--- config.mk ---
export PLATFORM = ihp-sg13g2
export DESIGN_NAME = spi_write_scheduler
export DESIGN_NICKNAME = d
export VERILOG_FILES = /design/src/rtl/spi_write_scheduler_pkg.sv /design/src/rtl/spi_frame_tx.sv /design/src/rtl/spi_write_scheduler.sv
export SDC_FILE = /design/constraint.sdc
export NUM_CORES = 1
export LEC_CHECK = 0
export ABC_AREA = 1
export BUFFER_PORTS_ARGS = -buffer_cell sg13g2_buf_2
export CAP_MARGIN = 10
export CORE_UTILIZATION = 57
export DETAILED_ROUTE_END_ITERATION = 8
export PLACE_DENSITY_LB_ADDON = 0.25
export SLEW_MARGIN = 15
export SYNTH_ARGS = -nofsm -noshare
export SYNTH_HDL_FRONTEND = slang
export SYNTH_SLANG_ARGS = --single-unit
--- constraint.sdc ---
create_clock -name clk -period 1.2 [get_ports clk]
set_input_delay 0.06 -clock clk [delete_from_list [all_inputs] [get_ports clk]]
set_output_delay 0.06 -clock clk [all_outputs]
set_load 0.05 [all_outputs]
--- src/rtl/spi_write_scheduler_pkg.sv ---
// Shared types and constants for the SPI write scheduler.
package spi_write_scheduler_pkg;

    localparam int unsigned ADDR_W     = 7;
    localparam int unsigned DATA_W     = 8;
    localparam int unsigned FRAME_W    = 1 + ADDR_W + DATA_W;
    localparam int unsigned NUM_SHADOW = 5;

    localparam logic              WRITE_BIT = 1'b1;
    localparam logic [ADDR_W-1:0] MAX_ADDR  = 7'd4;

    typedef enum logic [2:0] {
        StIdle,
        StSetup,
        StShiftHi,
        StShiftLo,
        StGap
    } state_e;

    // Assemble the on-wire word: write flag, address, data, MSB first.
    function automatic logic [FRAME_W-1:0] build_frame(input logic [ADDR_W-1:0] addr,
                                                       input logic [DATA_W-1:0] data);
        return {WRITE_BIT, addr, data};
    endfunction

endpackage

--- src/rtl/spi_frame_tx.sv ---
// Frame datapath: shift register, bit counter and SCLK half-period divider.
// Sequencing is owned by the scheduler FSM, which drives load/run/shift.
module spi_frame_tx
    import spi_write_scheduler_pkg::*;
#(
    parameter int unsigned CLK_DIV = 4
) (
    input  logic               clk,
    input  logic               rst,
    input  logic               load,
    input  logic [FRAME_W-1:0] frame,
    input  logic               run,
    input  logic               shift,
    output logic               div_done,
    output logic               frame_end,
    output logic               msb
);

    logic [FRAME_W-1:0] shreg_q, shreg_d;
    logic [4:0]         bit_q, bit_d;
    logic [7:0]         div_q, div_d;

    assign div_done  = (div_q == 8'(CLK_DIV - 1));
    // bit_q counts falling SCLK edges; 16 means every bit has been presented.
    assign frame_end = (bit_q == 5'(FRAME_W));
    assign msb       = shreg_q[FRAME_W-1];

    // Next-state for shift register, bit counter and phase divider.
    always_comb begin
        shreg_d = shreg_q;
        bit_d   = bit_q;
        div_d   = div_q;
        if (load) begin
            shreg_d = frame;
            bit_d   = '0;
            div_d   = '0;
        end else begin
            if (run) begin
                div_d = div_done ? 8'd0 : div_q + 8'd1;
            end else begin
                div_d = '0;
            end
            if (shift) begin
                shreg_d = {shreg_q[FRAME_W-2:0], 1'b0};
                bit_d   = bit_q + 5'd1;
            end
        end
    end

    // Datapath registers.
    always_ff @(posedge clk or negedge rst) begin
        if (!rst) begin
            shreg_q <= '0;
            bit_q   <= '0;
            div_q   <= '0;
        end else begin
            shreg_q <= shreg_d;
            bit_q   <= bit_d;
            div_q   <= div_d;
        end
    end

endmodule

--- src/rtl/spi_write_scheduler.sv ---
// Two-requester SPI register-write scheduler with round-robin arbitration.
// Optional build macro WRITE_SHADOW_EN keeps a shadow copy of registers 0..4
// and suppresses writes that would not change the target value.
module spi_write_scheduler
    import spi_write_scheduler_pkg::*;
#(
    parameter int unsigned CLK_DIV = 4,
    parameter int unsigned CS_GAP  = 2
) (
    input  logic              clk,
    input  logic              rst,
    input  logic              req0_valid,
    input  logic [ADDR_W-1:0] req0_addr,
    input  logic [DATA_W-1:0] req0_data,
    output logic              req0_ready,
    input  logic              req1_valid,
    input  logic [ADDR_W-1:0] req1_addr,
    input  logic [DATA_W-1:0] req1_data,
    output logic              req1_ready,
    output logic              cs_n,
    output logic              sclk,
    output logic              copi,
    output logic              busy,
    output logic              done,
    output logic              err
);

    // The IDLE accept cycle is the last cycle of the inter-frame gap, so the
    // GAP state itself only needs CS_GAP-1 cycles (none when CS_GAP is 1).
    localparam state_e     AfterFrame = (CS_GAP > 1) ? StGap : StIdle;
    localparam logic [7:0] GapLoad    = 8'((CS_GAP > 1) ? CS_GAP - 2 : 0);

    state_e            state_q, state_d;
    logic              ptr_q, ptr_d;
    logic              armed_q;
    logic [7:0]        gap_q, gap_d;
    logic              done_q, done_d;
    logic              err_q, err_d;

    logic              grant0, grant1, accept;
    logic [ADDR_W-1:0] sel_addr;
    logic [DATA_W-1:0] sel_data;
    logic              illegal, skip;
    logic              in_frame, frame_fin;
    logic              tx_load, tx_shift, div_done, frame_end, tx_msb;

    // ptr_q set means req1 has priority on a tie.
    assign grant0   = req0_valid & (~req1_valid | ~ptr_q);
    assign grant1   = req1_valid & (~req0_valid | ptr_q);
    // armed_q holds off grants until the first edge after reset release.
    assign accept   = armed_q & (state_q == StIdle) & (req0_valid | req1_valid);
    assign sel_addr = grant0 ? req0_addr : req1_addr;
    assign sel_data = grant0 ? req0_data : req1_data;
    assign illegal  = (sel_addr > MAX_ADDR);

    assign in_frame  = (state_q == StSetup) | (state_q == StShiftHi) | (state_q == StShiftLo);
    assign frame_fin = (state_q == StShiftLo) & div_done & frame_end;

    assign req0_ready = accept & grant0;
    assign req1_ready = accept & grant1;
    assign cs_n       = ~in_frame;
    assign sclk       = (state_q == StShiftHi);
    assign copi       = in_frame & tx_msb;
    assign busy       = (state_q != StIdle) | accept;
    assign done       = done_q;
    assign err        = err_q;

`ifdef WRITE_SHADOW_EN
    logic [DATA_W-1:0] shadow_q [NUM_SHADOW];
    logic [2:0]        pend_addr_q;
    logic [DATA_W-1:0] pend_data_q;

    assign skip = ~illegal & (shadow_q[sel_addr[2:0]] == sel_data);

    // Remember the in-flight write so the shadow updates only when it completes.
    always_ff @(posedge clk or negedge rst) begin
        if (!rst) begin
            pend_addr_q <= '0;
            pend_data_q <= '0;
        end else if (tx_load) begin
            pend_addr_q <= sel_addr[2:0];
            pend_data_q <= sel_data;
        end
    end

    // Shadow copy of registers 0..4.
    always_ff @(posedge clk or negedge rst) begin
        if (!rst) begin
            for (int i = 0; i < NUM_SHADOW; i++) begin
                shadow_q[i] <= '0;
            end
        end else if (frame_fin) begin
            shadow_q[pend_addr_q] <= pend_data_q;
        end
    end
`else
    assign skip = 1'b0;
`endif

    // Frame sequencing: accept, setup, 16 SCLK periods, then gap.
    always_comb begin
        state_d  = state_q;
        gap_d    = gap_q;
        ptr_d    = ptr_q;
        done_d   = 1'b0;
        err_d    = 1'b0;
        tx_load  = 1'b0;
        tx_shift = 1'b0;
        case (state_q)
            StIdle: begin
                if (accept) begin
                    ptr_d = grant0;
                    if (illegal || skip) begin
                        done_d  = 1'b1;
                        err_d   = illegal;
                        state_d = AfterFrame;
                        gap_d   = GapLoad;
                    end else begin
                        tx_load = 1'b1;
                        state_d = StSetup;
                    end
                end
            end
            StSetup: begin
                if (div_done) begin
                    state_d = StShiftHi;
                end
            end
            StShiftHi: begin
                if (div_done) begin
                    state_d  = StShiftLo;
                    tx_shift = 1'b1;
                end
            end
            StShiftLo: begin
                if (div_done) begin
                    if (frame_end) begin
                        done_d  = 1'b1;
                        state_d = AfterFrame;
                        gap_d   = GapLoad;
                    end else begin
                        state_d = StShiftHi;
                    end
                end
            end
            StGap: begin
                if (gap_q == 8'd0) begin
                    state_d = StIdle;
                end else begin
                    gap_d = gap_q - 8'd1;
                end
            end
            default: state_d = StIdle;
        endcase
    end

    // Control state registers.
    always_ff @(posedge clk or negedge rst) begin
        if (!rst) begin
            state_q <= StIdle;
            ptr_q   <= 1'b0;
            armed_q <= 1'b0;
            gap_q   <= '0;
            done_q  <= 1'b0;
            err_q   <= 1'b0;
        end else begin
            state_q <= state_d;
            ptr_q   <= ptr_d;
            armed_q <= 1'b1;
            gap_q   <= gap_d;
            done_q  <= done_d;
            err_q   <= err_d;
        end
    end

    spi_frame_tx #(
        .CLK_DIV (CLK_DIV)
    ) u_frame_tx (
        .clk       (clk),
        .rst       (rst),
        .load      (tx_load),
        .frame     (build_frame(sel_addr, sel_data)),
        .run       (in_frame),
        .shift     (tx_shift),
        .div_done  (div_done),
        .frame_end (frame_end),
        .msb       (tx_msb)
    );

endmodule

--- ihp-sg13g2_excerpts/config.mk ---
# From ihp-sg13g2/config.mk (excerpt)
# A value set with ?= is a default, which the design's own settings replace.
export DONT_USE_CELLS += \
sg13g2_lgcp_1 \
sg13g2_sighold \
sg13g2_slgcp_1 \
sg13g2_dfrbp_2
export IO_PLACER_V ?= Metal2
export IO_PLACER_H ?= Metal3
export MIN_ROUTING_LAYER    ?= Metal2
export MAX_ROUTING_LAYER    ?= Metal5
--- ihp-sg13g2_excerpts/tech.lef ---
# From ihp-sg13g2/lef/sg13g2_tech.lef (excerpt)
LAYER Metal2
  TYPE ROUTING ;
  DIRECTION VERTICAL ;
  PITCH 0.48 ;
  WIDTH 0.20 ;
END Metal2
LAYER Metal3
  TYPE ROUTING ;
  DIRECTION HORIZONTAL ;
  PITCH 0.42 ;
  WIDTH 0.20 ;
END Metal3
LAYER Metal4
  TYPE ROUTING ;
  DIRECTION VERTICAL ;
  PITCH 0.48 ;
  WIDTH 0.20 ;
END Metal4
LAYER Metal5
  TYPE ROUTING ;
  DIRECTION HORIZONTAL ;
  PITCH 0.42 ;
  WIDTH 0.20 ;
END Metal5
# From ihp-sg13g2/lef/sg13g2_stdcell.lef (excerpt)
SITE CoreSite
  CLASS CORE ;
  SIZE 0.48 BY 3.78 ;
END CoreSite
--- ihp-sg13g2_excerpts/setRC.tcl ---
# From ihp-sg13g2/setRC.tcl (excerpt)
# Resistance in kohm and capacitance in pF, per um of wire. Final timing uses extracted values instead.
set_layer_rc -layer Metal2 -resistance 2.53519E-03 -capacitance 1.69121E-04
set_layer_rc -layer Metal3 -resistance 1.54329E-03 -capacitance 1.82832E-04
set_layer_rc -layer Metal4 -resistance 6.31424E-04 -capacitance 1.66454E-04
set_layer_rc -layer Metal5 -resistance 6.84051E-04 -capacitance 8.57431E-05
set_wire_rc -signal -resistance 2.07259E-03 -capacitance 1.73072E-04
set_wire_rc -clock -resistance 2.48603E-03 -capacitance 1.44812E-04
--- ihp-sg13g2_excerpts/cells.lib ---
/* Parts of the Liberty data used for synthesis and timing (excerpt, values as in the source). It
   holds, for a selection of cell families, the type with the most instances after synthesis of run
   1. It also covers part of the worst setup path after synthesis of run 1. Some of that path's arcs
   have their delay table, in full. Further tables are examples, with their first few index points
   only. Everything else is left out. */
/* ihp-sg13g2/lib/sg13g2_stdcell_typ_1p20V_25C.lib */
library (sg13g2_stdcell_typ_1p20V_25C) {
  delay_model : table_lookup;
  capacitive_load_unit (1,pf);
  leakage_power_unit : "1pW";
  time_unit : "1ns";
  voltage_unit : "1V";
  nom_temperature : 25;
  nom_voltage : 1.2;
  operating_conditions (sg13g2_stdcell_typ_1p20V_25C) {
    process : 1;
    temperature : 25;
    voltage : 1.2;
  }
  lu_table_template (TIMING_DELAY_7x7ds1) {
    variable_1 : input_net_transition;
    variable_2 : total_output_net_capacitance;
  }
  power_lut_template (passive_POWER_7x1ds1) {
    variable_1 : input_transition_time;
  }
  cell (sg13g2_buf_8) {
    area : 23.5872;
    pin (X) {
      direction : "output";
      function : "A";
      timing () {
        related_pin : "A";
        timing_sense : positive_unate;
        timing_type : combinational;
        cell_fall (TIMING_DELAY_7x7ds1) {
          index_1 ("0.0186, 0.0966, 0.174, 0.3294, 0.6408, 1.263, 2.5074");
          index_2 ("0.001, 0.1872, 0.312, 0.5184, 0.864, 1.44, 2.4");
          values ( \
            "0.0630408, 0.128584, 0.164302, 0.222447, 0.319423, 0.480942, 0.749679", \
            "0.100198, 0.166951, 0.202729, 0.260967, 0.357986, 0.519298, 0.787991", \
            "0.124937, 0.193854, 0.229647, 0.287936, 0.384826, 0.546217, 0.814808", \
            "0.160674, 0.234479, 0.270332, 0.328381, 0.425315, 0.58644, 0.855168", \
            "0.209615, 0.292884, 0.329405, 0.386781, 0.483137, 0.643491, 0.912004", \
            "0.270826, 0.368124, 0.405768, 0.465241, 0.5607, 0.720198, 0.98756", \
            "0.347584, 0.465706, 0.509064, 0.569767, 0.666411, 0.82741, 1.09411" \
          );
        }
      }
    }
    pin (A) {
      direction : "input";
      capacitance : 0.00856578;
    }
  }
  cell (sg13g2_dfrbpq_1) {
    area : 48.9888;
    cell_leakage_power : 510.516;
    pin (Q) {
      direction : "output";
      function : "IQ";
    }
    pin (CLK) {
      direction : "input";
      capacitance : 0.00276968;
      internal_power () {
        rise_power (passive_POWER_7x1ds1) {
          index_1 ("0.0186, 0.0966, 0.174");
          values ( \
            "0.0110468, 0.0106605, 0.0106869" \
          );
        }
      }
    }
    pin (D) {
      direction : "input";
      capacitance : 0.00141962;
    }
    pin (RESET_B) {
      direction : "input";
      capacitance : 0.00508666;
    }
    ff (IQ,IQN) {
      clear : "RESET_B'";
      clocked_on : "CLK";
      next_state : "D";
    }
  }
  cell (sg13g2_inv_1) {
    area : 5.4432;
    cell_leakage_power : 63.0032;
    pin (Y) {
      direction : "output";
      function : "!(A)";
    }
    pin (A) {
      direction : "input";
      capacitance : 0.00286745;
    }
  }
  cell (sg13g2_nand2_1) {
    area : 7.2576;
    cell_leakage_power : 81.2456;
    pin (Y) {
      direction : "output";
      function : "!(A*B)";
    }
    pin (A) {
      direction : "input";
      capacitance : 0.00288593;
    }
    pin (B) {
      direction : "input";
      capacitance : 0.00297812;
    }
  }
  cell (sg13g2_nand2_2) {
    area : 10.8864;
    pin (Y) {
      direction : "output";
      function : "!(A*B)";
      timing () {
        related_pin : "A";
        timing_sense : negative_unate;
        timing_type : combinational;
        cell_rise (TIMING_DELAY_7x7ds1) {
          index_1 ("0.0186, 0.0966, 0.174, 0.3294, 0.6408, 1.263, 2.5074");
          index_2 ("0.001, 0.0468, 0.078, 0.1296, 0.216, 0.36, 0.6");
          values ( \
            "0.0204448, 0.0866931, 0.130066, 0.201709, 0.321519, 0.521535, 0.854174", \
            "0.0389719, 0.129352, 0.17423, 0.246253, 0.366263, 0.566894, 0.898911", \
            "0.0479238, 0.162963, 0.213153, 0.287989, 0.408361, 0.608127, 0.94122", \
            "0.0586559, 0.215349, 0.278572, 0.365618, 0.493871, 0.696396, 1.0294", \
            "0.0700427, 0.290943, 0.376267, 0.490198, 0.644725, 0.866484, 1.20814", \
            "0.0791267, 0.387389, 0.510154, 0.665455, 0.870482, 1.14542, 1.53377", \
            "0.0791996, 0.503868, 0.678895, 0.90381, 1.19155, 1.56492, 2.05927" \
          );
        }
      }
    }
    pin (A) {
      direction : "input";
      capacitance : 0.00559162;
    }
    pin (B) {
      direction : "input";
      capacitance : 0.00571313;
    }
  }
  cell (sg13g2_nor2_1) {
    area : 7.2576;
    cell_leakage_power : 82.9235;
    pin (Y) {
      direction : "output";
      function : "!(A+B)";
      timing () {
        related_pin : "A";
        timing_sense : negative_unate;
        timing_type : combinational;
        cell_rise (TIMING_DELAY_7x7ds1) {
          index_1 ("0.0186, 0.0966, 0.174, 0.3294, 0.6408, 1.263, 2.5074");
          index_2 ("0.001, 0.0234, 0.039, 0.0648, 0.108, 0.18, 0.3");
          values ( \
            "0.0419479, 0.172917, 0.262696, 0.410879, 0.65908, 1.07259, 1.76256", \
            "0.0656106, 0.20404, 0.294121, 0.442904, 0.691418, 1.10509, 1.79543", \
            "0.078468, 0.231196, 0.322426, 0.471306, 0.720053, 1.13415, 1.82326", \
            "0.0942048, 0.278964, 0.376611, 0.528871, 0.778382, 1.19248, 1.88214", \
            "0.113173, 0.354733, 0.468592, 0.635964, 0.89528, 1.31255, 2.0027", \
            "0.138483, 0.462657, 0.607311, 0.806095, 1.09842, 1.54006, 2.23976", \
            "0.171975, 0.607649, 0.801928, 1.06065, 1.41535, 1.92632, 2.68189" \
          );
        }
      }
    }
    pin (A) {
      direction : "input";
      capacitance : 0.00304068;
    }
    pin (B) {
      direction : "input";
      capacitance : 0.00291906;
    }
  }
  cell (sg13g2_o21ai_1) {
    area : 9.072;
    cell_leakage_power : 126.64;
    pin (Y) {
      direction : "output";
      function : "!((A1+A2)*B1)";
    }
    pin (A1) {
      direction : "input";
      capacitance : 0.00337155;
    }
    pin (A2) {
      direction : "input";
      capacitance : 0.0033406;
    }
    pin (B1) {
      direction : "input";
      capacitance : 0.00320963;
    }
  }
}
=== Word-level counts from Yosys, hierarchy flattened ===
Cells that the tools add are included.

* Add/subtract/negate cells: 3
* $lt $le $gt $ge: 1
* Eq/ne operators: 14
* Mux-type cells: 34
* Bitwise gates (word level): 17
* Reduce and logical (&&, ||, !) cells: 8

{| class="wikitable"
|+ Operator list
! operator !! count
|-
| 8-bit two-way mux || 9
|-
| 16-bit two-way mux || 2
|-
| 8-bit one-hot mux with 3 select lines || 1
|-
| 3-bit two-way mux || 7
|-
| 3-bit one-hot mux with 5 select lines || 1
|-
| 1-bit two-way mux || 10
|-
| 5-bit two-way mux || 2
|-
| 2-bit inequality test, second input constant || 5
|-
| 8-bit by 1-bit adder with 8-bit output, second input constant || 1
|-
| 8-bit by 2-bit equality test with 1-bit output, second input constant || 1
|-
| 8-bit zero test || 1
|-
| 8-bit by 1-bit subtractor with 8-bit output, second input constant || 1
|-
| 1-bit AND || 7
|-
| 7-bit by 3-bit greater-than comparator with 1-bit output, second input constant || 1
|-
| 7-bit two-way mux || 1
|-
| 3-bit by 2-bit equality test with 1-bit output, second input constant || 2
|-
| 2-bit by 1-bit inequality test with 1-bit output, second input constant || 3
|-
| 1-bit bitwise OR || 6
|-
| 6-bit AND reduction || 1
|-
| 3-bit nonzero test || 2
|-
| 5-bit by 1-bit adder with 5-bit output, second input constant || 1
|-
| 5-bit equality test, second input constant || 1
|-
| 5-bit AND reduction || 1
|-
| 1-bit NOT || 4
|-
| 6 further kinds || 6
|}

* Register bits: 44
* Input port bits: 34
* Output and inout port bits: 8
* Logic and storage cells: 86

=== Logic depth before layout (Yosys ltp) ===
Gate-level depths: netlist of run 1.

* Word-level depth: 9
* Gate-level depth with buffers: 12
* Gate-level depth less buffers: 11

=== By module ===
From an unflattened synthesis of run 1, not the netlist that was laid out.

* Cell total of the unflattened synthesis: 307
* Area total of the unflattened synthesis: 4358.0 um^2

{| class="wikitable"
|+ Modules (own cells, without submodules)
! module !! times used !! cells each !! area an instance (um^2) !! sequential area each (um^2)
|-
| spi_frame_tx || 1 || 151 || 2391.2 || 1420.7
|-
| spi_write_scheduler || 1 || 156 || 1966.8 || 734.8
|}

=== Worst setup path after synthesis of run 1 ===
No wires, ideal clock.

* Path kind: reg-to-reg
* Start point: register armed_q
* End point: register gap_q[5]
* Library setup time: 120 ps
* Arrival: 1163 ps
* Required time: 1080 ps
* Setup slack: -83 ps
* Cell stages (with the launch flop): 9
* Path buffers: 1
* Clock period less this slack: 1283 ps
* Cell sequence: dfrbpq_1 inv_1 o21ai_1 o21ai_1 nor2_1 nand3_1 buf_8 nand2_2 nand2_1

* Longest elaborated chain between the ends: 4

{| class="wikitable"
|+ Ends and longest elaborated chain
! item !! RTL line !! source
|-
| start, declared || spi_write_scheduler.sv:35 || <nowiki>logic armed_q;</nowiki>
|-
| start signal, assigned || spi_write_scheduler.sv:162 || <nowiki>armed_q <= 1'b0;</nowiki>
|-
| start signal, assigned || spi_write_scheduler.sv:169 || <nowiki>armed_q <= 1'b1;</nowiki>
|-
| 1-bit AND (2 in a row) || spi_write_scheduler.sv:51 || <nowiki>assign accept = armed_q & (state_q == StIdle) & (req0_valid | req1_valid);</nowiki>
|-
| 2-bit inequality test (no source line) || - ||
|-
| 6-bit AND reduction (no source line) || - ||
|-
| end signal, assigned || spi_write_scheduler.sv:170 || <nowiki>gap_q <= gap_d;</nowiki>
|-
| end, declared || spi_write_scheduler.sv:36 || <nowiki>logic [7:0] gap_q, gap_d;</nowiki>
|}

Every way passes these cells.
A chain may end at the register's enable or synchronous reset.

=== Worst setup path after layout of run 1 ===
* Start point: register ptr_q
* End point: register u_frame_tx.shreg_q[2]

* Longest elaborated chain between the ends: 9
* Elaborated cells between the ends (all ways): 11
* Those cells by class: order compare (1); mux (6); bitwise (3); reduce/logical (1)

{| class="wikitable"
|+ Ends and longest elaborated chain
! item !! RTL line !! source
|-
| start, declared || spi_write_scheduler.sv:34 || <nowiki>logic ptr_q, ptr_d;</nowiki>
|-
| start signal, assigned || spi_write_scheduler.sv:168 || <nowiki>ptr_q <= ptr_d;</nowiki>
|-
| 1-bit NOT * || spi_write_scheduler.sv:48 || <nowiki>assign grant0 = req0_valid & (~req1_valid | ~ptr_q);</nowiki>
|-
| 1-bit bitwise OR * || spi_write_scheduler.sv:48 ||
|-
| 1-bit AND * || spi_write_scheduler.sv:48 ||
|-
| 7-bit two-way mux || spi_write_scheduler.sv:52 || <nowiki>assign sel_addr = grant0 ? req0_addr : req1_addr;</nowiki>
|-
| 7-bit by 3-bit greater-than comparator with 1-bit output || spi_write_scheduler.sv:54 || <nowiki>assign illegal = (sel_addr > MAX_ADDR);</nowiki>
|-
| 1-bit two-way mux || spi_write_scheduler.sv:113 || <nowiki>if (illegal || skip) begin</nowiki>
|-
| 1-bit two-way mux || spi_write_scheduler.sv:111 || <nowiki>if (accept) begin</nowiki>
|-
| 1-bit two-way mux || spi_write_scheduler.sv:109 || <nowiki>case (state_q)</nowiki>
|-
| 16-bit two-way mux / 2-bit nonzero test (equally long branches) || - ||
|-
| end signal, assigned || spi_frame_tx.sv:57 || <nowiki>shreg_q <= shreg_d;</nowiki>
|-
| end, declared || spi_frame_tx.sv:19 || <nowiki>logic [FRAME_W-1:0] shreg_q, shreg_d;</nowiki>
|}

Every way passes the cells marked *; elsewhere a longest branch is shown, timed or not.

=== Use of the excerpt's cells after synthesis of run 1 ===
{| class="wikitable"
|+ Cells by type
! library cell !! count !! area of all instances (um^2)
|-
| nand2_1 || 47 || 341.1
|-
| dfrbpq_1 || 44 || 2155.5
|-
| inv_1 || 35 || 190.5
|-
| nor2_1 || 25 || 181.4
|-
| nand2_2 || 20 || 217.7
|-
| o21ai_1 || 18 || 163.3
|-
| buf_8 || 2 || 47.2
|-
| types not in the excerpt (23) || 98 || 1061.4
|-
| all cells || 289 || 4358.2
|}

=== Cell delays on the worst setup path before layout of run 1 ===
No wires, ideal clock.

* Path kind: reg-to-reg
* Clock arrival at the launching flip-flop: 0.0000 ns

{| class="wikitable"
|+ Arcs
! library cell !! arc !! edge in and out !! input slew (ns) !! load capacitance (pF) !! cell delay (ns)
|-
| dfrbpq_1 || CLK to Q || rise to rise || 0.0000 || 0.0089 || 0.1702
|-
| inv_1 || A to Y || rise to fall || 0.0474 || 0.0033 || 0.0335
|-
| o21ai_1 || A1 to Y || fall to rise || 0.0224 || 0.0533 || 0.4307
|-
| o21ai_1 || B1 to Y || rise to fall || 0.5464 || 0.0059 || 0.1361
|-
| nor2_1 || A to Y || fall to rise || 0.1211 || 0.0054 || 0.0978
|-
| nand3_1 || B to Y || rise to fall || 0.0733 || 0.0084 || 0.1183
|-
| buf_8 || A to X || fall to fall || 0.0972 || 0.0413 || 0.1148
|-
| nand2_2 || A to Y || fall to rise || 0.0333 || 0.0029 || 0.0269
|-
| nand2_1 || A to Y || rise to fall || 0.0276 || 0.0014 || 0.0346
|}

* Arrival: 1.1630 ns
* Required time: 1.0798 ns
* Setup slack: -0.0832 ns

==> results of run 1 <==
[flip-flops by register name (all words and copies together) (netlist names)]
signal and count:
state_q 3, gap_q 8, u_frame_tx.shreg_q 16, u_frame_tx.div_q 8
ptr_q 1, done 1, u_frame_tx.bit_q 5, err 1
armed_q 1
[cell families (layout without fill, tap and decap cells)]
kind of cell	after synthesis	count (layout)
AO/OA/AOI/OAI	36	36
flip-flops	44	44
multiplexers	7	7
buffers and inverters	44	142
other	1	1
AND/OR/NAND/NOR	154	154
XOR/XNOR	3	3
[final timing paths]
check / to / depth (start not counted)
max in group asynchronous: u_frame_tx.div_q[4]$_DFF_PN0_ / 3
worst min register to register: u_frame_tx.div_q[0]$_DFF_PN0_ / 1
worst max-delay path: u_frame_tx.shreg_q[2]$_DFFE_PN0P_ / 13
min in group clk: u_frame_tx.shreg_q[4]$_DFFE_PN0P_ / 4
worst max register to register: u_frame_tx.shreg_q[2]$_DFFE_PN0P_ / 13
worst min-delay path: gap_q[0]$_DFFE_PN0P_ / 1
[cell usage after synthesis, drive strengths merged (2+ instances only)]
| master | count |
|---|---|
| nand2 | 67 |
| dfrbpq | 44 |
| inv | 39 |
| nor2 | 28 |
| o21ai | 18 |
| nor3 | 17 |
| a21oi | 15 |
| nand3 | 14 |
| nor2b | 12 |
| nand2b | 8 |
| mux2 | 7 |
| buf | 5 |
| a21o | 3 |
| nor4 | 3 |
| nand4 | 2 |
| xnor2 | 2 |
[worst max-delay path, stage by stage (launching register included)]
cell	delay, ns
dfrbpq_2	0.19
nand2_2	0.04
nand2_2	0.09
nand2_1	0.05
nand2_1	0.08
nand2_2	0.05
nand2_2	0.05
nand3_1	0.05
buf_4	0.11
nand2_2	0.10
inv_4	0.07
buf_1	0.08
nand2_1	0.05
nand2_1	0.05
[per-layer routing]
layer   part of all wire (%)  up-vias
Metal1                     -     1153
Metal2                    57      872
Metal3                    40       43
Metal4                   3.2        4
Metal5                  0.21        -
[timing repair]
item | in CTS | in global routing
setup buffers | 9 | 17
hold endpoints to repair | 0 | 0
resized for setup | 4 | 30
setup endpoints to repair | 10 | 30
pin swaps | 1 | 12
[per-stage QoR]
step           utilization (%)  total power [mW]  worst slack (ns)
3_3_place_gp              67.7              3.45            0.0543
2_1_floorplan                -              3.23           -0.0607
5_1_grt                   73.9              4.37           -0.0932
3_5_place_dp              67.7              3.48           -0.0270
4_1_cts                   71.0              4.10           0.00752
6_report                  73.9              4.17           0.00719
[power by group through the flow]
stage / registers, mW / logic (mW) / clock network [mW]
after floorplan: 2.54 / 0.688 / 0
after global placement: 2.55 / 0.900 / 0
after detailed placement: 2.55 / 0.924 / 0
after CTS: 2.53 / 0.943 / 0.631
after global routing: 2.57 / 1.12 / 0.685
final: 2.54 / 1.01 / 0.613
[area by class of cell]
cell class              count  share of cell area [%]
flip-flops and latches     44                    40.6
clock inverters             4                   0.408
inverters                  39                    4.35
multi-input cells         200                    36.3
tie cells                   1                   0.136
repair buffers             90                    15.7
clock buffers               9                    2.45
==> summary.txt, run 1 <==
Global routing
  • Metal3 Track Usage GR: 10.2%
  • Vias in the first global route: between 2,000 and 2,500
  • Metal4 GRT Util: 0%
  • Most Crowded Layer GR: Metal2
  • Total grt overflow: 0
  • Largest net degree at the start of global routing: 9
  • Initial antenna violation count: 0
  • Tot GR Track Use: under 10%
  • Global routing usage on Metal2: ~18%
  • First-pass GRT wire length: ~12 mm

STA
  • Final Critical Period: 1.19 ns
  • Final setup TNS: 0 ns
  • Least-Margin Pin Slew: roughly 0.26 ns
  • Endpoints failing setup: 0
  • Max Slew Vio Count: 0
  • Hold WS: approximately 0.091 ns
  • Skew final: 0.00992 ns
  • Worst relative slew slack: slightly below 90%
  • Post-route clock period utilization: just under 100%
  • F_max: 838 MHz
  • Hold Vio Cnt, Final: 0
  • Max-fanout violation count: 0
  • RSZ-0062 raised after global routing: yes

Route
  • Drc violations: 0
  • Vias per inst: 5.35
  • DR WL/cell: about 19 um
  • Initial DRC Count: 80
  • Drt pass-1 iters: 5
  • Total routed wirelength: between 7 and 8 mm
  • Detail Route Antenna Nets: 0
  • Vias: between 2,000 and 2,500
  • Metal3 wire length: 2.97 mm
  • Metal2 wire length: around 4.3 mm
  • Metal4 wire length: around 240 um

Placement
  • Placed Cells: 350
  • GPL Wtd Cong: 0.505
  • I/O Buffers: 41
  • Post-DP HPWL: between 5 and 6 mm
  • Placed cell area: ~5000 um^2

Floorplan
  • Die ar.: between 10,000 and 15,000 um^2
  • Initial core utilization: roughly three fifths
  • TAP cells: 0
  • Core area: ~7200 um^2
  • # rows: 22
  • Die height: about 120 um
  • Die Span X: 122 um
  • I/O Pins: 42

Power
  • Power Density: around 780 nW/um^2
  • Clock power share: between 10% and 20%
  • Peak supply drop: between 15,000 and 20,000 uV
  • Flop pwr share: 61.0%
  • Pleak: ~150 nW
  • Logic pwr share: approximately 24%
  • Sw Share: between 20% and 30%
  • Reported net switching power: around 1 mW
  • Cell Int Power: between 3 and 4 mW

Critical path
  • Kind of critical path: reg2reg
  • Critical Path Source Type: flip-flop
  • Setup slack, reg-to-reg: between 0.007 and 0.008 ns
  • Critical path arrival: approximately 1.3 ns
  • Crit path from: ptr_q$_DFFE_PN0P_
  • Worst EP required: approximately 1.3 ns
  • Crit Path Max Fanout: 7
  • RR Startpoint: ptr_q$_DFFE_PN0P_
  • CP Capture Type: flip-flop

Logic synthesis
  • Yosys cell types: 30
  • Compound-cell area share of the yosys netlist: under 10%
  • Simple-gate share of the synthesized area: approximately 31%
  • Sequential area share after synthesis: 49.5%
  • Syn avg cell area: approximately 15 um^2
  • Top cells by area, synth: dfrbpq_1 (49%), nand2_1 (7.8%), nand2_2 (5.0%), inv_1 (4.4%), nor2_1 (4.2%)
  • Area leader, netlist: dfrbpq_1
  • Mapped Cells: 289
  • Mux share of post-synthesis cell area: 2.91%
  • Synthesized area: roughly 4400 um^2
  • Largest family of logic cells by synthesized area: simple AND/OR/NAND/NOR gates
  • Top_reg_cell synth: dfrbpq_1
  • Synthesized net count: ~320
  • Synth warn: 1
  • Number of synthesized register bits: 44
  • Top cell type's share of synthesized area: 49.5%
  • XOR/XNOR share of the synthesized area: less than 1%

Clock network
  • CTS tree: done
  • CTS clock-pin slew for the worst setup and hold paths: roughly 0.050 ns
  • Max H-tree Level: 3
  • Clock Tree Root: buf_4
  • TritonCTS Buffers: 9
  • Hold Buf Count CTS: 0
  • Clk sinks: 44
  • Max Root-Sink Buffers: 2
  • Clock Latency Late Sink: 0.23 ns

Final layout
  • N_diodes: 0
  • Final instance area: between 5000 and 6000 um^2
  • Share of layout cells above drive strength 1: around a third
  • Most frequent cells in the layout: buf_2 (46), dfrbpq_1 (38), nand2_1 (37)
  • Fill count: 321
  • Register area: 2170 um^2
  • Area grow syn2layout: 22.5%
  • Multi-input logic area: 1940 um^2
  • Final Instance Count excl. Fillers: approximately 390
  • # nets final: ~420
  • Commonest non-fill, non-tap cell in the layout: buf_2

Run
  • Max-capacitance violation count: 0

Worst hold path
  • Hold WC Path Type: in2async

Status
  • Outcome: complete, no violations
Note: power is estimated with default switching activity, not from simulation.
==> run 2: changes to the inputs <==
--- a/config.mk
+++ b/config.mk
@@ -8,9 +8,10 @@
 export ABC_AREA = 1
 export BUFFER_PORTS_ARGS = -buffer_cell sg13g2_buf_2
 export CAP_MARGIN = 10
-export CORE_UTILIZATION = 57
+export CORE_ASPECT_RATIO = 2
+export CORE_UTILIZATION = 49
 export DETAILED_ROUTE_END_ITERATION = 8
-export PLACE_DENSITY_LB_ADDON = 0.25
+export PLACE_DENSITY = 0.79
 export SLEW_MARGIN = 15
 export SYNTH_ARGS = -nofsm -noshare
 export SYNTH_HDL_FRONTEND = slang
==> run 2 against run 1 <==
  * Maximum frequency increased by 1.5%
  * Clock-buffer cell count unchanged
  * Critical path depth decreased by 4
  * Design area decreased by 0.31%
  * Utilization decreased by 11 points
  * Clock skew decreased by 0.0061 ns
  * Global-route usage decreased by 0.32 points
  * Critical path type unchanged
==> summary.txt, run 2 (synthesized netlist as in run 1, its figures left out) <==
Route
  • DR WL/cell: 20.6 um (+6.3%)
  • Metal3 wire length: 2.66 mm (-10%)
  • Top Metal Used: Metal4
  • Initial DRC Count: 99 (+24%)
  • Total routed wirelength: 7.87 mm (+5.2%)
  • Vias: 2,100 (+1.4%)
  • Drt pass-1 iters: 4 (-1)
  • Metal2 wire length: 4.94 mm (+16%)
  • Metal4 wire length: 276 um (+15%)
  • Detail Route Antenna Nets: 0 (unchanged)
  • Vias per inst: 5.48 (+2.4%)
  • Drc violations: 0 (unchanged)

STA
  • Endpoints failing setup: 0 (unchanged)
  • Post-route clock period utilization: 98.0% (-1.5 points)
  • Max Slew Vio Count: 0 (unchanged)
  • Skew final: 0.00383 ns (-0.00609 ns)
  • Final Critical Period: 1.18 ns (-0.0174 ns)
  • Worst relative slew slack: 90.9% (+1.4 points)
  • Hold WS: 0.0916 ns (+0.000346 ns)
  • F_max: 851 MHz (+1.5%)
  • Max-fanout violation count: 0 (unchanged)
  • Least-Margin Pin Slew: 0.228 ns (-0.0359 ns)
  • Hold Vio Cnt, Final: 0 (unchanged)
  • RSZ-0062 raised after global routing: yes

Final layout
  • Most frequent cells in the layout: buf_2 (49), dfrbpq_1 (41), inv_1 (39)
  • Fill count: 453 (+41%)
  • Max reg flops: 16 (unchanged)
  • Top flop regs: u_frame_tx.shreg_q (16), gap_q (8), u_frame_tx.div_q (8)
  • Area grow syn2layout: 22.1%
  • Final Util: 62.5% (-11 points)
  • Register with the most flip-flops: u_frame_tx.shreg_q
  • Commonest non-fill, non-tap cell in the layout: buf_2
  • # nets final: 415 (-0.95%)
  • Share of layout cells above drive strength 1: 31.1% (-0.45 points)
  • N_diodes: 0 (unchanged)

Global routing
  • Largest net degree at the start of global routing: 9 (unchanged)
  • Tot GR Track Use: 6.55% (-0.32 points)
  • Total grt overflow: 0 (unchanged)
  • First-pass GRT wire length: 12.3 mm (+2.3%)
  • Vias in the first global route: 2,030 (-2.3%)
  • Initial antenna violation count: 0 (unchanged)

Critical path
  • Critical path arrival: 1.27 ns (-0.03 ns)
  • Crit Path Max Fanout: 8 (+1)
  • Kind of critical path: reg2reg
  • Critical Path Source Type: flip-flop
  • Worst EP required: 1.29 ns (-0.02 ns)
  • CP Capture Type: flip-flop

Clock network
  • TritonCTS Buffers: 9 (unchanged)
  • Clock Tree Root: buf_4
  • Max Root-Sink Buffers: 2 (unchanged)
  • Clk sinks: 44 (unchanged)
  • Hold Buf Count CTS: 0 (unchanged)
  • CTS tree: done
  • Clock Latency Late Sink: 0.22 ns (about the same)
  • CTS clock-pin slew for the worst setup and hold paths: 0.04 ns (about the same)
  • Max H-tree Level: 3 (unchanged)

Placement
  • Post-DP HPWL: 6.00 mm (+8.2%)
  • GPL Wtd Cong: 0.500 (-1.0%)
  • I/O Buffers: 41 (unchanged)

Power
  • Power Density: 777 nW/um^2 (-0.56%)
  • Total power: 4.13 mW (-0.87%)
  • Pleak: 228 nW (+49%)
  • Peak supply drop: 7650 uV (-52%)

Floorplan
  • Initial core utilization: 51.2% (-9.1 points)
  • Die Span X: 102 um (-17%)
  • Die height: 168 um (+38%)
  • TAP cells: 0 (unchanged)
  • # rows: 34 (+55%)
  • Die ar.: 17,100 um^2 (+14%)
  • Core area: 8510 um^2 (+18%)
  • I/O Pins: 42 (unchanged)

Worst hold path
  • Hold WC Path Type: in2async

Run
  • Max-capacitance violation count: 0 (unchanged)

Status
  • Outcome: complete, no violations
## run 2: what timing repair did
item | CTS | global route
cloned | 0 | 0
resized for setup | 1 | 26
setup buffers | 7 | 14
endpoints found under the setup margin | 11 | 27
pin swaps | 1 | 8
endpoints found under the hold margin | 0 | 0
## run 2: report_power, final
part,internal (mW),switching [mW]
logic,0.456,0.542
registers,2.41,0.130
clock network,0.285,0.311
total,3.15,0.983
## run 2: area by class of cell
type	count	area, um^2	share of cell area (%)
Clock buffer	9	131	2.45
Timing Repair Buffer	86	815	15.3
Sequential cell	44	2160	40.6
Clock inverter	4	21.8	0.409
Tie cell	1	7.26	0.136
Multi-Input combinational cell	200	1960	36.8
Inverter	39	230	4.33
## run 2: final timing paths
path                            depth (start not counted)                     startpoint  slack [ns]                                  to
max in group asynchronous                               3                            rst        0.72                   armed_q$_DFF_PN0_
worst min register to register                          1  u_frame_tx.div_q[0]$_DFF_PN0_        0.27       u_frame_tx.div_q[0]$_DFF_PN0_
min in group clk                                        4                   req1_data[2]        0.11   u_frame_tx.shreg_q[2]$_DFFE_PN0P_
worst max register to register                          9              ptr_q$_DFFE_PN0P_        0.02  u_frame_tx.shreg_q[12]$_DFFE_PN0P_
worst max-delay path                                    9              ptr_q$_DFFE_PN0P_        0.02  u_frame_tx.shreg_q[12]$_DFFE_PN0P_
worst min-delay path                                    1                            rst        0.09              state_q[1]$_DFFE_PN0P_
## run 2: per-stage QoR
| stage | cells | area, um^2 | TNS [ns] | setup slack (ns) |
|---|---|---|---|---|
| finish | 383 | 5320 | 0 | 0.0246 |
| global route | 383 | 5320 | -1.26 | -0.0738 |
| CTS | 371 | 5110 | 0 | 0.00463 |
| detailed placement | 351 | 4910 | -0.0982 | -0.0256 |
| global placement | 351 | 4910 | 0 | 0.0691 |
| floorplan | 289 | 4360 | -0.438 | -0.0607 |
## run 2: worst max-delay path, cell delays in order (launching register included)
cell and delay [ns]:
dfrbpq_2 0.19, nand2_2 0.04, nand2_2 0.10, o21ai_1 0.16, nand2_2 0.09, nand3_1 0.06, buf_4 0.11, nand2_2 0.09
buf_4 0.12, o21ai_1 0.09
## run 2: metal layers
layer   global-route usage (%)  vias up
Metal1                       -     1145
Metal2                    19.7      899
Metal3                    7.94       56
Metal4                   0.315        0
Metal5                       0        -
==> run 3: changes to the inputs <==
--- a/config.mk
+++ b/config.mk
@@ -11,6 +11,7 @@
 export CORE_ASPECT_RATIO = 2
 export CORE_UTILIZATION = 49
 export DETAILED_ROUTE_END_ITERATION = 8
+export GPL_TIMING_DRIVEN = 0
 export PLACE_DENSITY = 0.79
 export SLEW_MARGIN = 15
 export SYNTH_ARGS = -nofsm -noshare
==> run 3 against run 2 <==
  * Highest routed layer unchanged
  * Flip-flop and latch count stayed put
  * Power increased by 1.5%
  * Maximum frequency is 1.9% higher
  * Utilization rose by 1.6 points
  * Global-route usage is 0.39 points higher
  * Critical path depth is 1 higher
  * Combinational power is 4% higher
  * First-iteration DRC count up 22%
  * Via count grew 2.5%
  * Critical endpoint is now u_frame_tx.shreg_q[15]$_DFFE_PN0P_
  * Sequential share of layout area down 0.88 points
==> summary.txt, run 3 (synthesized netlist as in run 1, its figures left out) <==
Floorplan
  • TAP cells: 0 (unchanged)
  • Die Span X: 102 um (unchanged)
  • Die height: 168 um (unchanged)
  • # rows: 34 (unchanged)
  • Initial core utilization: 51.2% (unchanged)
  • I/O Pins: 42 (unchanged)
  • Core area: 8510 um^2 (unchanged)
  • Die ar.: 17,100 um^2 (unchanged)

STA
  • Worst setup margin: 0.0463 ns (+0.0217 ns)
  • Final setup TNS: 0 ns (unchanged)
  • RSZ-0062 raised after global routing: yes
  • Post-route clock period utilization: 96.1% (-1.8 points)
  • Hold Vio Cnt, Final: 0 (unchanged)
  • Final Critical Period: 1.15 ns (-0.0217 ns)
  • F_max: 867 MHz (+1.9%)
  • Max-fanout violation count: 0 (unchanged)
  • Max Slew Vio Count: 0 (unchanged)
  • Least-Margin Pin Slew: 0.238 ns (+0.00970 ns)
  • Worst relative slew slack: 90.5% (-0.39 points)
  • Endpoints failing setup: 0 (unchanged)
  • Skew final: 0.00618 ns (+0.00235 ns)
  • Hold WS: 0.113 ns (+0.0214 ns)

Placement
  • DP Worst Slack: -0.351 ns (-0.326 ns)
  • Post-DP HPWL: 6.10 mm (+1.6%)
  • I/O Buffers: 41 (unchanged)
  • GPL Wtd Cong: 0.503 (+0.50%)
  • Placed Cells: 346 (-1.4%)
  • Placed cell area: 4850 um^2 (-1.2%)

Route
  • Total routed wirelength: 8.27 mm (+5.1%)
  • Initial DRC Count: 121 (+22%)
  • Detail Route Antenna Nets: 0 (unchanged)
  • DR WL/cell: 21.3 um (+3.5%)
  • Vias: 2,153 (+2.5%)
  • Drt pass-1 iters: 4 (unchanged)
  • Vias per inst: 5.53 (+0.94%)
  • Drc violations: 0 (unchanged)

Global routing
  • Largest net degree at the start of global routing: 9 (unchanged)
  • Initial antenna violation count: 0 (unchanged)
  • First-pass GRT wire length: 12.9 mm (+5.0%)
  • Vias in the first global route: 2,073 (+2.1%)
  • Tot GR Track Use: 6.94% (+0.39 points)
  • Total grt overflow: 0 (unchanged)

Power
  • Cell Int Power: 3.18 mW (+0.96%)
  • Logic pwr share: 24.7% (+0.6 points)
  • Flop pwr share: 60.6% (-0.8 points)
  • Power Density: 769 nW/um^2 (-1.0%)
  • Peak supply drop: 7290 uV (-4.8%)
  • Total power: 4.20 mW (+1.5%)
  • Clock power share: 14.7% (+0.3 points)
  • Pleak: 224 nW (-1.8%)
  • Reported net switching power: 1.02 mW (+3.3%)
  • Sw Share: 24.2% (+0.41 points)

Clock network
  • CTS clock-pin slew for the worst setup and hold paths: 0.05 ns (about the same)
  • CTS tree: done
  • Clk sinks: 44 (unchanged)
  • Clock Latency Late Sink: 0.23 ns (about the same)
  • Max Root-Sink Buffers: 2 (unchanged)
  • Max H-tree Level: 3 (unchanged)
  • TritonCTS Buffers: 9 (unchanged)
  • Clock Tree Root: buf_4

Final layout
  • Fill count: 452 (-0.22%)
  • Share of layout cells above drive strength 1: 32.4% (+1.3 points)
  • Most frequent cells in the layout: buf_2 (43), inv_1 (38), buf_1 (38)
  • N_diodes: 0 (unchanged)
  • Max reg flops: 16 (unchanged)
  • Area grow syn2layout: 25.2%
  • Final Instance Count excl. Fillers: 389 (+1.6%)
  • Top flop regs: u_frame_tx.shreg_q (16), gap_q (8), u_frame_tx.div_q (8)
  • Commonest non-fill, non-tap cell in the layout: buf_2
  • # nets final: 421 (+1.4%)
  • Register with the most flip-flops: u_frame_tx.shreg_q
  • Final Util: 64.1% (+1.6 points)
  • Final instance area: 5460 um^2 (+2.6%)

Run
  • Max-capacitance violation count: 0 (unchanged)

Critical path
  • Kind of critical path: reg2reg
  • Crit Path Max Fanout: 7 (-1)
  • Critical Path Source Type: flip-flop
  • Worst EP required: 1.31 ns (+0.02 ns)
  • CP Capture Type: flip-flop
  • Critical path arrival: 1.27 ns (about the same)

Status
  • Outcome: complete, no violations

Worst hold path
  • Hold WC Path Type: in2reg
-- run 3: repair_timing --
item | 4_1_cts | 5_1_grt
pin swaps | 7 | 12
cloned | 0 | 0
setup buffers | 9 | 23
hold buffers | 0 | 0
setup endpoints to repair | 31 | 35
resized for setup | 21 | 32
hold endpoints to repair | 0 | 0
-- run 3: path summary, 6_finish.rpt --
path / start / end / slack, ns / depth (start not counted)
worst max-delay path: ptr_q$_DFFE_PN0P_ / u_frame_tx.shreg_q[15]$_DFFE_PN0P_ / 0.05 / 10
worst min-delay path: req1_data[4] / u_frame_tx.shreg_q[4]$_DFFE_PN0P_ / 0.11 / 4
worst max register to register: ptr_q$_DFFE_PN0P_ / u_frame_tx.shreg_q[15]$_DFFE_PN0P_ / 0.05 / 10
worst min register to register: u_frame_tx.div_q[0]$_DFF_PN0_ / u_frame_tx.div_q[0]$_DFF_PN0_ / 0.27 / 1
max in group asynchronous: rst / gap_q[7]$_DFFE_PN0P_ / 0.75 / 3
min in group asynchronous: rst / state_q[2]$_DFFE_PN0P_ / 0.15 / 2
-- run 3: routing by layer --
metal	global-route usage [%]	wire length (um)
Metal2	21.3	5220
Metal3	8.35	2800
Metal4	0	253
Metal5	0	0
-- run 3: area by class of cell --
type | instances | area [um^2] | area share, %
tie cells | 1 | 7.26 | 0.133
repair buffers | 88 | 869 | 15.9
multi-input cells | 200 | 1970 | 36.0
clock inverters | 4 | 21.8 | 0.399
flip-flops and latches | 44 | 2170 | 39.7
inverters | 39 | 240 | 4.39
clock buffers | 9 | 131 | 2.39
plain buffers | 4 | 54.4 | 0.997
-- run 3: power groups by stage --
| stage | sequential [mW] | combinational [mW] | clock (mW) |
|---|---|---|---|
| floorplan | 2.54 | 0.688 | 0 |
| global placement | 2.54 | 0.868 | 0 |
| detailed placement | 2.55 | 0.905 | 0 |
| CTS | 2.53 | 0.953 | 0.627 |
| global route | 2.56 | 1.15 | 0.681 |
| finish | 2.54 | 1.04 | 0.615 |
-- run 3: critical path, cell delays in order (launching register included) --
cell      delay [ns]
dfrbpq_2        0.19
nand2_2         0.04
nand2_2         0.11
o21ai_1         0.16
nand2_2         0.08
nand3_1         0.07
nand2_2         0.08
buf_8           0.10
buf_1           0.07
buf_1           0.07
o21ai_1         0.07
